### config.mk
export PLATFORM = ihp-sg13g2
export DESIGN_NAME = sdram_port_arbiter
export DESIGN_NICKNAME = d
export VERILOG_FILES = /design/src/rtl/sdram_port_arbiter.sv
export SDC_FILE = /design/constraint.sdc
export NUM_CORES = 1
export LEC_CHECK = 0
export ABC_CLOCK_PERIOD_IN_PS = 2700
export BUFFER_PORTS_ARGS = -buffer_cell sg13g2_buf_2
export CORE_MARGIN = 20
export CORE_UTILIZATION = 45
export CTS_BUF_LIST = sg13g2_buf_4
export DETAILED_ROUTE_END_ITERATION = 6
export GPL_TIMING_DRIVEN = 0
export PLACE_DENSITY = 0.8
export SKIP_CTS_REPAIR_TIMING = 1
export SLEW_MARGIN = 20
export SYNTH_ARGS = -nofsm -noshare
export SYNTH_HDL_FRONTEND = slang
export SYNTH_SLANG_ARGS = --single-unit
### constraint.sdc
create_clock -name CLOCK_50 -period 2.7 [get_ports CLOCK_50]
set_input_delay 0.135 -clock CLOCK_50 [delete_from_list [all_inputs] [get_ports CLOCK_50]]
set_output_delay 0.135 -clock CLOCK_50 [all_outputs]
set_load 0.01 [all_outputs]
### src/rtl/sdram_port_arbiter.sv
// Round-robin two-client front end for the SDRAM controller: issues one request
// pulse per transaction, waits for the completion edge (or a timeout) and acks the winner.
`timescale 1ns/1ps
module sdram_port_arbiter #(
    parameter int TIMEOUT_W = 16
) (
    input  logic        CLOCK_50,
    input  logic        rst,
    input  logic        p0_req,
    input  logic        p1_req,
    input  logic        p0_we,
    input  logic        p1_we,
    input  logic [23:0] p0_addr,
    input  logic [23:0] p1_addr,
    input  logic [31:0] p0_wdata,
    input  logic [31:0] p1_wdata,
    output logic        p0_ack,
    output logic        p1_ack,
    output logic        p0_err,
    output logic        p1_err,
    output logic [31:0] p0_rdata,
    output logic [31:0] p1_rdata,
    output logic [23:0] address,
    output logic [31:0] data_in,
    output logic        req_read,
    output logic        req_write,
    input  logic [31:0] data_out,
    input  logic        data_valid,
    input  logic        write_complete
);
    typedef enum logic [1:0] {
        IDLE  = 2'd0,
        ISSUE = 2'd1,
        WAIT  = 2'd2,
        RESP  = 2'd3
    } state_t;

    localparam logic [TIMEOUT_W-1:0] CNT_ZERO = {TIMEOUT_W{1'b0}};
    localparam logic [TIMEOUT_W-1:0] CNT_ONE  = {{(TIMEOUT_W-1){1'b0}}, 1'b1};

    state_t               state_r, state_s;
    logic                 last_grant_r, grant_r, op_r;
    logic                 dv_prev_r, wc_prev_r;
    logic [TIMEOUT_W-1:0] cnt_r;
    logic                 grant_valid_s, grant_port_s, done_s, timeout_s;
    logic                 dv_rise_s, wc_rise_s;

    assign dv_rise_s = data_valid & ~dv_prev_r;
    assign wc_rise_s = write_complete & ~wc_prev_r;

    // Next-state logic: grant selection, completion and timeout detection.
    always_comb begin
        state_s       = state_r;
        grant_valid_s = 1'b0;
        grant_port_s  = 1'b0;
        done_s        = 1'b0;
        timeout_s     = 1'b0;
        case (state_r)
            IDLE: begin
                if (p0_req && p1_req) begin
                    grant_valid_s = 1'b1;
                    grant_port_s  = ~last_grant_r;
                end else if (p0_req) begin
                    grant_valid_s = 1'b1;
                    grant_port_s  = 1'b0;
                end else if (p1_req) begin
                    grant_valid_s = 1'b1;
                    grant_port_s  = 1'b1;
                end else begin
                    grant_valid_s = 1'b0;
                end
                if (grant_valid_s) begin
                    state_s = ISSUE;
                end else begin
                    state_s = IDLE;
                end
            end
            ISSUE: state_s = WAIT;
            WAIT: begin
                // Only the edge matching the latched operation completes it.
                if (op_r ? wc_rise_s : dv_rise_s) begin
                    done_s  = 1'b1;
                    state_s = RESP;
                end else if (cnt_r == {TIMEOUT_W{1'b1}}) begin
                    timeout_s = 1'b1;
                    state_s   = RESP;
                end else begin
                    state_s = WAIT;
                end
            end
            RESP:    state_s = IDLE;
            default: state_s = IDLE;
        endcase
    end

    // State register.
    always_ff @(posedge CLOCK_50 or posedge rst) begin
        if (rst) begin
            state_r <= IDLE;
        end else begin
            state_r <= state_s;
        end
    end

    // Datapath: latched request, strobes, timeout counter, edge history and read data.
    always_ff @(posedge CLOCK_50 or posedge rst) begin
        if (rst) begin
            last_grant_r <= 1'b1;
            grant_r      <= 1'b0;
            op_r         <= 1'b0;
            dv_prev_r    <= 1'b0;
            wc_prev_r    <= 1'b0;
            cnt_r        <= CNT_ZERO;
            address      <= 24'h000000;
            data_in      <= 32'h00000000;
            req_read     <= 1'b0;
            req_write    <= 1'b0;
            p0_ack       <= 1'b0;
            p1_ack       <= 1'b0;
            p0_err       <= 1'b0;
            p1_err       <= 1'b0;
            p0_rdata     <= 32'h00000000;
            p1_rdata     <= 32'h00000000;
        end else begin
            dv_prev_r <= data_valid;
            wc_prev_r <= write_complete;
            req_read  <= 1'b0;
            req_write <= 1'b0;
            p0_ack    <= 1'b0;
            p1_ack    <= 1'b0;
            p0_err    <= 1'b0;
            p1_err    <= 1'b0;
            // The pulse is registered on the grant edge so it is high during ISSUE.
            if (grant_valid_s) begin
                grant_r      <= grant_port_s;
                last_grant_r <= grant_port_s;
                address      <= grant_port_s ? p1_addr : p0_addr;
                data_in      <= grant_port_s ? p1_wdata : p0_wdata;
                op_r         <= grant_port_s ? p1_we : p0_we;
                req_read     <= ~(grant_port_s ? p1_we : p0_we);
                req_write    <= grant_port_s ? p1_we : p0_we;
            end
            if (state_r == ISSUE) begin
                cnt_r <= CNT_ZERO;
            end else if ((state_r == WAIT) && !done_s && !timeout_s) begin
                cnt_r <= cnt_r + CNT_ONE;
            end
            if (done_s || timeout_s) begin
                if (grant_r) begin
                    p1_ack <= 1'b1;
                    p1_err <= timeout_s;
                end else begin
                    p0_ack <= 1'b1;
                    p0_err <= timeout_s;
                end
            end
            if (done_s && !op_r) begin
                if (grant_r) begin
                    p1_rdata <= data_out;
                end else begin
                    p0_rdata <= data_out;
                end
            end
        end
    end
endmodule
# Word level (Yosys, flattened, before mapping)
# Index checks and enable logic that the tools add are counted.
# totals
ff_bits	149
out_inout_bits	126
elab_cells	74
inputBits	152
# classes
n_mux	33
n_reduce_logical	12
n_eq_ne	4
bitwise_logic	7
addsub	1
# op_table
op	count
$mux 16	2
$mux 32	1
$mux 1	28
$mux 24	1
$add 16x1->16 const B	1
$eq 16x16->1 const B	1
$pmux 2 s4	1
$not 1->1	5
$eq 2x2->1 const B	2
$logic_and 1x1->1	4
$reduce_and 2->1	2
$logic_not 1->1	3
$and 1x1->1	2
$eq 2x1->1 const B	1
$logic_not 2->1	1
$reduce_bool 2->1	1
$logic_or 1x1->1	1

# Longest topological paths before layout
# Gate-level depths: netlist (run 1).
# logic_depth
ltp_word	10
ltp_mapped	8
depth_no_buf	5

# Worst setup path before layout (run 1)
# Ideal clock, no wire load.
# synth_path
kind	register -> register
from	reg cnt_r[2]
to	reg cnt_r[10]
setup_slack_ns	1.517
period_less_slack_ns	1.183
arrival_ns	1.060
required_ns	2.576
setup_time_ns	0.124
n_path_buf	2
path_stages_with_launch	8
cell_sequence	dfrbpq_1 -> nand4_1 -> or4_2 -> buf_4 -> buf_4 -> nand4_1 -> xor2_1 -> nor2_1
# synth_between
elab_chain_len	7
elab_cells_between_ends	10
classes_between	1 x add/sub; 1 x eq/ne; 5 x mux; 3 x reduce/logical
# synth_lines
item	line_no	text
start: declaration	44	logic [TIMEOUT_W-1:0] cnt_r;
start signal: assignment	146	cnt_r <= cnt_r + CNT_ONE;
branches (longest 7 deep; another with $add 16x1->16)	--	
# Parallel ways; which one is timed is not known. The select of a mux whose other input is x is not followed.
# A chain may end at the register's enable or synchronous reset.

# Final worst setup path (run 1)
# layout_path
from	reg state_r[1]
to	reg data_in[22]
# layout_between
elab_chain_len	3
elab_cells_between_ends	4
classes_between	3 x mux; 1 x reduce/logical
# layout_lines
item	line_no	text
start: declaration	41	state_t state_r, state_s;
start signal: assignment	101	state_r <= state_s;
$logic_not 2->1 *	58	case (state_r)
$mux 1	58	
$mux 32	138	data_in <= grant_port_s ? p1_wdata : p0_wdata;
end signal: assignment	138	
end: declaration	24	output logic [31:0] data_in,
# Mark *: on every way between the ends. The rest lies on a longest branch, timed or not.

==> impl_metrics.env, run 1 <==
export IMPL_rows=40
export IMPL_reg2reg_slack_ps=310
export IMPL_first_iter_violations=534
export IMPL_setup_viol=0
export IMPL_cts_max_path_buffers=3
export IMPL_root_buffer="buf_4"
export IMPL_io_buffers=277
export IMPL_seq_area_um2=7300
export IMPL_maxCapViolations=0
export IMPL_gp_congestion=0.661
export IMPL_metal3_length_um=17500
export IMPL_status="complete, but fails checks"
export IMPL_finalPower_w=0.00872
export IMPL_area_growth_pct=54.7
export IMPL_grt_pass1_wl_um=41900
export IMPL_yosys_warnings=1
export IMPL_taps=0
export IMPL_n_antenna_cell=0
export IMPL_gr_usage_all_layers=0.0983
export IMPL_cts_max_level=5
export IMPL_core_area_um2=23700
export IMPL_ys_types=28
export IMPL_path_max_fanout=8
export IMPL_drv_fanout=1
export IMPL_io_pin_count=278
export IMPL_peakVddDrop_uv=8020
export IMPL_hp_class="in -> reg"
export IMPL_synth_compound_area_frac=0.0672
export IMPL_route_metal4_wl_um=3050
export IMPL_start_kind="flip-flop"
export IMPL_first_global_vias=5514
export IMPL_cts_tree="done"
export IMPL_nets=1192
export IMPL_cp_cell_sequence="nor2_1, o21ai_1, buf_2, buf_1, a21oi_1, buf_2, buf_1, buf_1, buf_1, nand2_1, nand2_1, dlygate4sd3_1"
export IMPL_synth_nets=662
export IMPL_final_cell_mix="288 x buf_2, 149 x dfrbpq_1, 148 x dlygate4sd3_1, 117 x nand2_1, 74 x buf_1"
export IMPL_period_share=0.884
export IMPL_slew_viol_final=0
export IMPL_finClkSkew_ps=18.9
export IMPL_clk_pin_slew_ps=50
export IMPL_layout_min_cycle_time_ps=2390
export IMPL_violations="max-fanout violations"
export IMPL_drive_gt1_frac=0.329
export IMPL_synth_comb_area_leader="simple AND/OR/NAND/NOR gates"
export IMPL_cp_end_kind="flip-flop"
export IMPL_die_area_um2=39000
export IMPL_hpwl_um=23700
export IMPL_synth_simple_gate_area_frac=0.129
export IMPL_critPathArrivalTime_ps=2670
export IMPL_cp_common_cell="buf_1"
export IMPL_relSlewSlack=0.879
export IMPL_cts_sinks=149
export IMPL_grt_overflow=0
export IMPL_critPathMaxStageDelay_ps=390
export IMPL_route_detailed_drc=0
export IMPL_ant_nets=0
export IMPL_clock_fmax_mhz=419
export IMPL_drt_metal2_wl_um=17800
export IMPL_fill_cells=876
export IMPL_synth_area_um2=11100
export IMPL_hold_viol_final=0
export IMPL_cts_buffers=49
export IMPL_drt_total_wl_um=38600
export IMPL_synth_area_top_cells="dfrbpq_1 65%, mux2_1 11%, nand2_1 7.6%"
export IMPL_synth_top_area_frac=0.655
export IMPL_timing_setup_tns_ps=0
export IMPL_synth_cells=510
export IMPL_antenna_found_initial=0
export IMPL_rsz0062_at_grt="no"
export IMPL_multi_input_area_um2=3540
export IMPL_vias=6576
export IMPL_synth_largest_area_cell="dfrbpq_1"
export IMPL_cp_required_ps=2980
export IMPL_seq_area_frac_synth=0.655
export IMPL_synth_seq_cells=149
export IMPL_fp_dieW_um=197
export IMPL_worst_slew_pin_slew_ps=303
export IMPL_wl_per_cell_um=36.8
export IMPL_via_per_inst=6.27
export IMPL_p_leak_nw=586
export IMPL_grt_max_degree=17
export IMPL_path_class="reg -> reg"
export IMPL_start_util=0.470
export IMPL_slowest_stage="dlygate4sd3_1"
export IMPL_final_common_cell="buf_2"
export IMPL_syn_avg_cell_area_um2=21.9
export IMPL_synth_xor_area_frac=0.0156
export IMPL_clk_latency_ps=400
export IMPL_power_density_nw_per_um2=506
export IMPL_dieHeight_um=197
export IMPL_first_pass_iters=5
export IMPL_muxShareOfSynthArea=0.106
==> through the flow <==
step	cells	hold slack [ps]	utilization	area (µm²)	setup slack, ps
2_1_floorplan	510	167	-	11200	1060
3_3_place_gp	787	238	0.576	13700	557
3_5_place_dp	841	235	0.592	14100	948
4_1_cts	901	-181	0.625	14800	933
5_1_grt	1049	213	0.727	17200	243
6_report	1049	246	0.727	17200	313
==> worst max-delay path, delay by kind of cell, from the launching register on <==
family	cells	cell delay, ps
and+or+nand+nor	3	310
DFF	1	190
buffers and inverters	7	1420
AOI/OAI and AO/OA	2	330
==> power breakdown <==
group          internal (W)  switching (W)
sequential          0.00421       0.000358
combinational       0.00157        0.00131
clock              0.000675       0.000599
==> layout make-up <==
class / count / area share
Sequential cell: 149 / 0.423
Timing Repair Buffer: 479 / 0.309
Multi-Input combinational cell: 321 / 0.205
Clock buffer: 49 / 0.0412
Buffer: 33 / 0.0159
Clock inverter: 11 / 0.00347
Inverter: 7 / 0.00231
==> routing by layer <==
layer / global-route usage / up-vias / share of wire
Metal1: - / 2966 / -
Metal2: 0.207 / 3128 / 0.46
Metal3: 0.186 / 457 / 0.45
Metal4: 0.000796 / 25 / 0.079
Metal5: 0 / - / 0.0066
==> kinds of logic after synthesis <==
| family | count (synthesis) |
|---|---|
| simple gates | 175 |
| flops | 149 |
| compound gates | 69 |
| mux | 65 |
| buf+inv | 40 |
| xor+xnor | 12 |
==> worst paths after layout <==
check | from | endpoint | cells after the start
max reg2reg | state_r[1]$_DFF_PP0_ | data_in[22]$_DFFE_PP0P_ | 12
max in group asynchronous | rst | p0_rdata[22]$_DFFE_PP0P_ | 6
min | data_valid | dv_prev_r$_DFF_PP0_ | 2
min in group asynchronous | rst | req_read$_DFF_PP0_ | 4
max | state_r[1]$_DFF_PP0_ | data_in[22]$_DFFE_PP0P_ | 12
min reg2reg | p0_rdata[1]$_DFFE_PP0P_ | p0_rdata[1]$_DFFE_PP0P_ | 1
==> state kept, by name, summed over array words and instances (netlist names), 2 cells and up <==
| signal | flops |
|---|---|
| address | 24 |
| cnt_r | 16 |
| data_in | 32 |
| p0_rdata | 32 |
| p1_rdata | 32 |
| state_r | 2 |
==> cells in the mapped netlist (all sizes together) <==
master,count
a21o,3
a21oi,4
a221oi,2
a22oi,57
and2,5
and3,1
and4,2
buf,33
dfrbpq,149
inv,7
mux2,65
nand2,117
nand2b,4
nand3,7
nand3b,2
nand4,9
nor2,17
nor2b,5
nor3,1
nor4,3
o21ai,3
or3,1
or4,1
xnor2,1
xor2,11
Note: power is estimated with default switching activity, not from simulation.
==> inputs of run 2 (changes only) <==
CORE_UTILIZATION = 44   (was 45)
CTS_BUF_LIST = default   (was sg13g2_buf_4)
PLACE_DENSITY = 0.79   (was 0.8)
==> run 2 against run 1 <==
The flow still finishes with violations (max-fanout violations). First-iteration DRC count shrank 4.5%. Die area rose by 1.8%. Combinational power barely moved. Via count decreased by 3.7%.
==> impl_metrics.env, run 2 (synthesis results as in run 1) <==
export IMPL_status="complete, but fails checks"
export IMPL_violations="max-fanout violations"
export IMPL_route_detailed_drc=0
export IMPL_drv_fanout=1
export IMPL_cts_sinks=149
export IMPL_area_growth_pct=61.7
export IMPL_placed_area_um2=14000
export IMPL_cp_required_ps=2940
export IMPL_r2r_start="state_r[1]$_DFF_PP0_"
export IMPL_drt_total_wl_um=37000
export IMPL_clock_fmax_mhz=451
export IMPL_combinationalPowerShare=0.286
export IMPL_fp_dieW_um=199
export IMPL_reg2reg_slack_ps=480
export IMPL_cts_tree="done"
export IMPL_grt_max_degree=17
export IMPL_die_area_um2=39700
export IMPL_cp_startpoint="state_r[1]$_DFF_PP0_"
export IMPL_hold_viol_final=0
export IMPL_r2r_end="data_in[25]$_DFFE_PP0P_"
export IMPL_dieHeight_um=199
export IMPL_seqPwrFrac=0.457
export IMPL_relSlewSlack=0.871
export IMPL_rows=41
export IMPL_nets=1191
export IMPL_critPathCapture="data_in[25]$_DFFE_PP0P_"
export IMPL_layout_min_cycle_time_ps=2220
export IMPL_slew_viol_final=0
export IMPL_ff2ff_path_depth=12
export IMPL_clk_latency_ps=370
export IMPL_peakVddDrop_uv=7860
export IMPL_io_buffers=277
export IMPL_period_share=0.821
export IMPL_gp_congestion=0.647
export IMPL_cts_max_path_buffers=3
export IMPL_worst_slack_ps=484
export IMPL_p_leak_nw=616
export IMPL_hpwl_um=23700
export IMPL_cts_buffers=49
export IMPL_start_util=0.453
export IMPL_slowest_stage="dlygate4sd3_1"
export IMPL_maxCapViolations=0
export IMPL_metal3_length_um=17100
export IMPL_cp_end_kind="flip-flop"
export IMPL_via_per_inst=6.04
export IMPL_finalPower_w=0.00998
export IMPL_final_common_cell="buf_2"
export IMPL_hp_class="in -> reg"
export IMPL_io_pin_count=278
export IMPL_first_pass_iters=5
export IMPL_internal_power_w=0.00758
export IMPL_core_area_um2=24600
export IMPL_fin_area_um2=18000
export IMPL_path_class="reg -> reg"
export IMPL_root_buffer="buf_8"
export IMPL_setup_viol=0
export IMPL_p_switching_w=0.00240
export IMPL_rsz0062_at_grt="no"
export IMPL_wl_per_cell_um=35.3
export IMPL_worst_slew_pin_slew_ps=323
export IMPL_drive_gt1_frac=0.329
export IMPL_power_density_nw_per_um2=553
export IMPL_critPathMaxStageDelay_ps=420
export IMPL_taps=0
export IMPL_clk_pin_slew_ps=30
export IMPL_route_metal4_wl_um=2190
export IMPL_timing_setup_tns_ps=0
export IMPL_cts_max_level=5
export IMPL_grt_pass1_wl_um=43400
export IMPL_largestRegisters="data_in x32, p0_rdata x32, p1_rdata x32"
export IMPL_cp_common_cell="buf_1"
export IMPL_gr_usage_all_layers=0.101
export IMPL_finClkSkew_ps=8.04
export IMPL_grt_overflow=0
export IMPL_p_sw_frac=0.240
export IMPL_first_iter_violations=510
export IMPL_drt_metal2_wl_um=17600
export IMPL_vias=6332
export IMPL_cp_cell_sequence="nor2_1, o21ai_1, buf_2, buf_1, a21oi_1, buf_2, buf_1, buf_1, buf_1, nand2_1, nand2_1, dlygate4sd3_1"
export IMPL_place_ws_ps=977
export IMPL_antenna_found_initial=0
export IMPL_critPathArrivalTime_ps=2460
export IMPL_final_cell_mix="288 x buf_2, 149 x dfrbpq_1, 148 x dlygate4sd3_1, 117 x nand2_1, 73 x buf_1"
export IMPL_first_global_vias=5508
export IMPL_ant_nets=0
export IMPL_n_antenna_cell=0
export IMPL_path_max_fanout=8
export IMPL_clockPowerShare=0.257
export IMPL_start_kind="flip-flop"
-- run 2: cell count changes in the layout (fill, tap and decap cells not counted) --
cell | before | now
buf_4 | 51 | 2
buf_8 | 0 | 33
buf_16 | 0 | 16
buf_1 | 74 | 73
-- run 2: power by group through the flow --
stage	combinational (W)	clock, W	sequential (W)
3_3_place_gp	0.00191	0	0.00452
4_1_cts	0.00204	0.00255	0.00452
2_1_floorplan	0.000818	0	0.00464
5_1_grt	0.00303	0.00269	0.00461
3_5_place_dp	0.00204	0	0.00452
6_report	0.00285	0.00257	0.00456
-- run 2: layer usage --
| layer | part of all wire | global-route usage |
|---|---|---|
| Metal5 | 0.0020 | 0 |
| Metal4 | 0.059 | 0.00158 |
| Metal3 | 0.46 | 0.182 |
| Metal2 | 0.48 | 0.224 |
-- run 2: through the flow --
step           hold WS (ps)   util  std cells
2_1_floorplan           167      -        510
3_3_place_gp            236  0.555        787
3_5_place_dp            238  0.571        840
4_1_cts                -148  0.634        900
5_1_grt                44.8  0.732       1048
6_report               53.8  0.732       1048
-- run 2: cell type report --
type,instances,area (µm²)
clock inverters,11,59.9
inverters,7,39.9
repair buffers,478,5310
flip-flops and latches,149,7300
fillers,914,6590
clock buffers,49,1500
plain buffers,33,274
multi-input cells,321,3540
-- run 2: worst min-delay path by stage --
| stage | start | end | slack [ps] | cells after the start |
|---|---|---|---|---|
| after detailed placement | write_complete | wc_prev_r$_DFF_PP0_ | 240 | 1 |
| after CTS | data_valid | dv_prev_r$_DFF_PP0_ | -150 | 1 |
| after global placement | write_complete | wc_prev_r$_DFF_PP0_ | 240 | 1 |
| after global routing | p0_we | req_write$_DFF_PP0_ | 40 | 3 |
| final | p0_we | req_write$_DFF_PP0_ | 50 | 3 |
| after floorplan | data_valid | dv_prev_r$_DFF_PP0_ | 170 | 0 |
-- run 2: worst max-delay path, delay by kind of cell, from the launching register on --
kind / cells / cell delay (ps)
and+or+nand+nor: 3 / 290
DFF: 1 / 180
buffers and inverters: 7 / 1370
AOI/OAI and AO/OA: 2 / 250
==> inputs of run 3 (changes only) <==
ABC_AREA = 1   (was default)
ABC_CLOCK_PERIOD_IN_PS = 1900   (was 2700)
CORE_UTILIZATION = 45   (was 44)
clock period = 1.9 ns   (was 2.7 ns; I/O delays follow)
==> run 3 against run 2 <==
The flow finishes with violations (max-fanout violations, negative setup slack). Non-clock buffer count grew 48. Critical path depth grew 3. Clock skew grew 0.77 ps. Design area grew 4.9%. Sequential share of layout area shrank 1.9 points. Die area grew 1.5%. Critical endpoint is now cnt_r[12]$_DFFE_PP0P_. Largest cell class unchanged. Highest routed layer unchanged.
==> impl_metrics.env, run 3 <==
export IMPL_path_class="reg -> reg"
export IMPL_hp_class="in -> reg"
export IMPL_worst_slack_ps=-122
export IMPL_cp_required_ps=2150
export IMPL_n_antenna_cell=0
export IMPL_status="complete, but fails checks"
export IMPL_area_growth_pct=62.8
export IMPL_io_buffers=277
export IMPL_gp_congestion=0.644
export IMPL_grt_pass1_wl_um=46800
export IMPL_first_global_vias=6374
export IMPL_nets=1409
export IMPL_ys_types=21
export IMPL_fill_cells=912
export IMPL_cts_max_level=5
export IMPL_yosys_warnings=1
export IMPL_cts_sinks=149
export IMPL_first_iter_violations=662
export IMPL_seq_area_um2=7300
export IMPL_gr_usage_all_layers=0.105
export IMPL_final_common_cell="buf_2"
export IMPL_wl_per_cell_um=32.9
export IMPL_finClkSkew_ps=8.81
export IMPL_power_density_nw_per_um2=758
export IMPL_core_area_um2=24800
export IMPL_setup_viol=13
export IMPL_fp_dieW_um=201
export IMPL_start_util=0.467
export IMPL_grt_overflow=0
export IMPL_drv_fanout=1
export IMPL_via_per_inst=6.17
export IMPL_synth_cells=685
export IMPL_cp_end_kind="flip-flop"
export IMPL_final_cell_mix="281 x buf_2, 161 x nand2_1, 148 x dlygate4sd3_1, 147 x dfrbpq_1, 126 x buf_1"
export IMPL_synth_area_top_cells="dfrbpq_1 63%, nand2_1 10%, o21ai_1 7.5%"
export IMPL_cts_max_path_buffers=3
export IMPL_cts_tree="done"
export IMPL_worst_slew_pin_slew_ps=313
export IMPL_critPathArrivalTime_ps=2270
export IMPL_clk_pin_slew_ps=20
export IMPL_synth_area_um2=11600
export IMPL_synth_largest_area_cell="dfrbpq_1"
export IMPL_p_leak_nw=582
export IMPL_clock_fmax_mhz=495
export IMPL_path_max_fanout=6
export IMPL_die_area_um2=40300
export IMPL_vias=7813
export IMPL_layout_min_cycle_time_ps=2020
export IMPL_slew_viol_final=0
export IMPL_peakVddDrop_uv=30800
export IMPL_ant_nets=0
export IMPL_start_kind="flip-flop"
export IMPL_period_share=1.06
export IMPL_synth_top_area_frac=0.629
export IMPL_layoutNonFillerInstCount=1266
export IMPL_relSlewSlack=0.875
export IMPL_synthFlopType="dfrbpq_1"
export IMPL_cts_buffers=49
export IMPL_largestRegisters="data_in x32, p0_rdata x32, p1_rdata x32"
export IMPL_first_pass_iters=5
export IMPL_hpwl_um=25000
export IMPL_dp_cells=1026
export IMPL_synth_seq_cells=149
export IMPL_hold_viol_final=0
export IMPL_drt_total_wl_um=41600
export IMPL_io_pin_count=278
export IMPL_synth_nets=837
export IMPL_antenna_found_initial=0
export IMPL_syn_avg_cell_area_um2=17.0
export IMPL_drive_gt1_frac=0.292
export IMPL_place_ws_ps=-266
export IMPL_rows=41
export IMPL_seq_area_frac_synth=0.629
export IMPL_grt_max_degree=17
export IMPL_dieHeight_um=201
export IMPL_root_buffer="buf_8"
export IMPL_multi_input_area_um2=3560
export IMPL_hold_ws_ps=22.9
export IMPL_route_detailed_drc=0
export IMPL_timing_setup_tns_ps=-1130
export IMPL_yosysMostFrequentCell="nand2_1"
export IMPL_taps=0
export IMPL_synth_common_cells="164 x nand2_1, 149 x dfrbpq_1, 96 x o21ai_1"
export IMPL_clk_latency_ps=370
export IMPL_maxCapViolations=0
export IMPL_violations="max-fanout violations, negative setup slack"
export IMPL_rsz0062_at_grt="yes"
[run 3: report_power, final]
group / internal [W] / total, W / switching, W
sequential: 0.00608 / 0.00660 / 0.000524
clock: 0.00251 / 0.00366 / 0.00115
combinational: 0.00187 / 0.00407 / 0.00220
[run 3: layout make-up]
cell class,count,share of cell area
flip-flops and latches,149,0.386
repair buffers,521,0.302
multi-input cells,414,0.188
clock buffers,49,0.0795
inverters,84,0.0246
plain buffers,38,0.0165
clock inverters,11,0.00317
[run 3: critical path, stage by stage (launching register included)]
cell      delay, ps
dfrbpq_2        200
nand2_2          70
nor3_2          140
nand4_1         140
buf_2           120
nor3_2          130
nand4_1         130
buf_2           120
nor3_2          120
nand3_1         190
nand2_2         150
nand2_2         120
buf_8           110
buf_1            90
nand2_2          40
nand2_2          40
[run 3: worst paths after layout]
kind / startpoint / endpoint / slack (ps) / depth (start not counted)
worst max-delay path: cnt_r[0]$_DFFE_PP0P_ / cnt_r[12]$_DFFE_PP0P_ / -120 / 15
min in group asynchronous: rst / data_in[5]$_DFFE_PP0P_ / 230 / 4
worst max register to register: cnt_r[0]$_DFFE_PP0P_ / cnt_r[12]$_DFFE_PP0P_ / -120 / 15
worst min register to register: grant_r$_DFFE_PP0P_ / p0_err$_DFF_PP0_ / 280 / 1
worst min-delay path: p0_we / req_read$_DFF_PP0_ / 20 / 4
max in group asynchronous: rst / p0_rdata[20]$_DFFE_PP0P_ / 940 / 7
[run 3: routing by layer]
metal	track usage	routed length, µm	up-vias
Metal5	0	101	-
Metal1	-	-	3505
Metal3	0.184	17900	495
Metal4	0.000222	3050	6
Metal2	0.243	20600	3807
[run 3: kinds of logic after synthesis]
family          share of synthesized area
simple gates                        0.200
compound gates                      0.105
buf+inv                            0.0666
flops                               0.629
[run 3: per-stage QoR]
step	total power, W	cell area (µm²)	util
floorplan	0.00803	11600	-
global placement	0.00952	14100	0.569
detailed placement	0.00976	14600	0.587
CTS	0.0134	16200	0.650
global route	0.0149	18900	0.761
finish	0.0143	18900	0.761
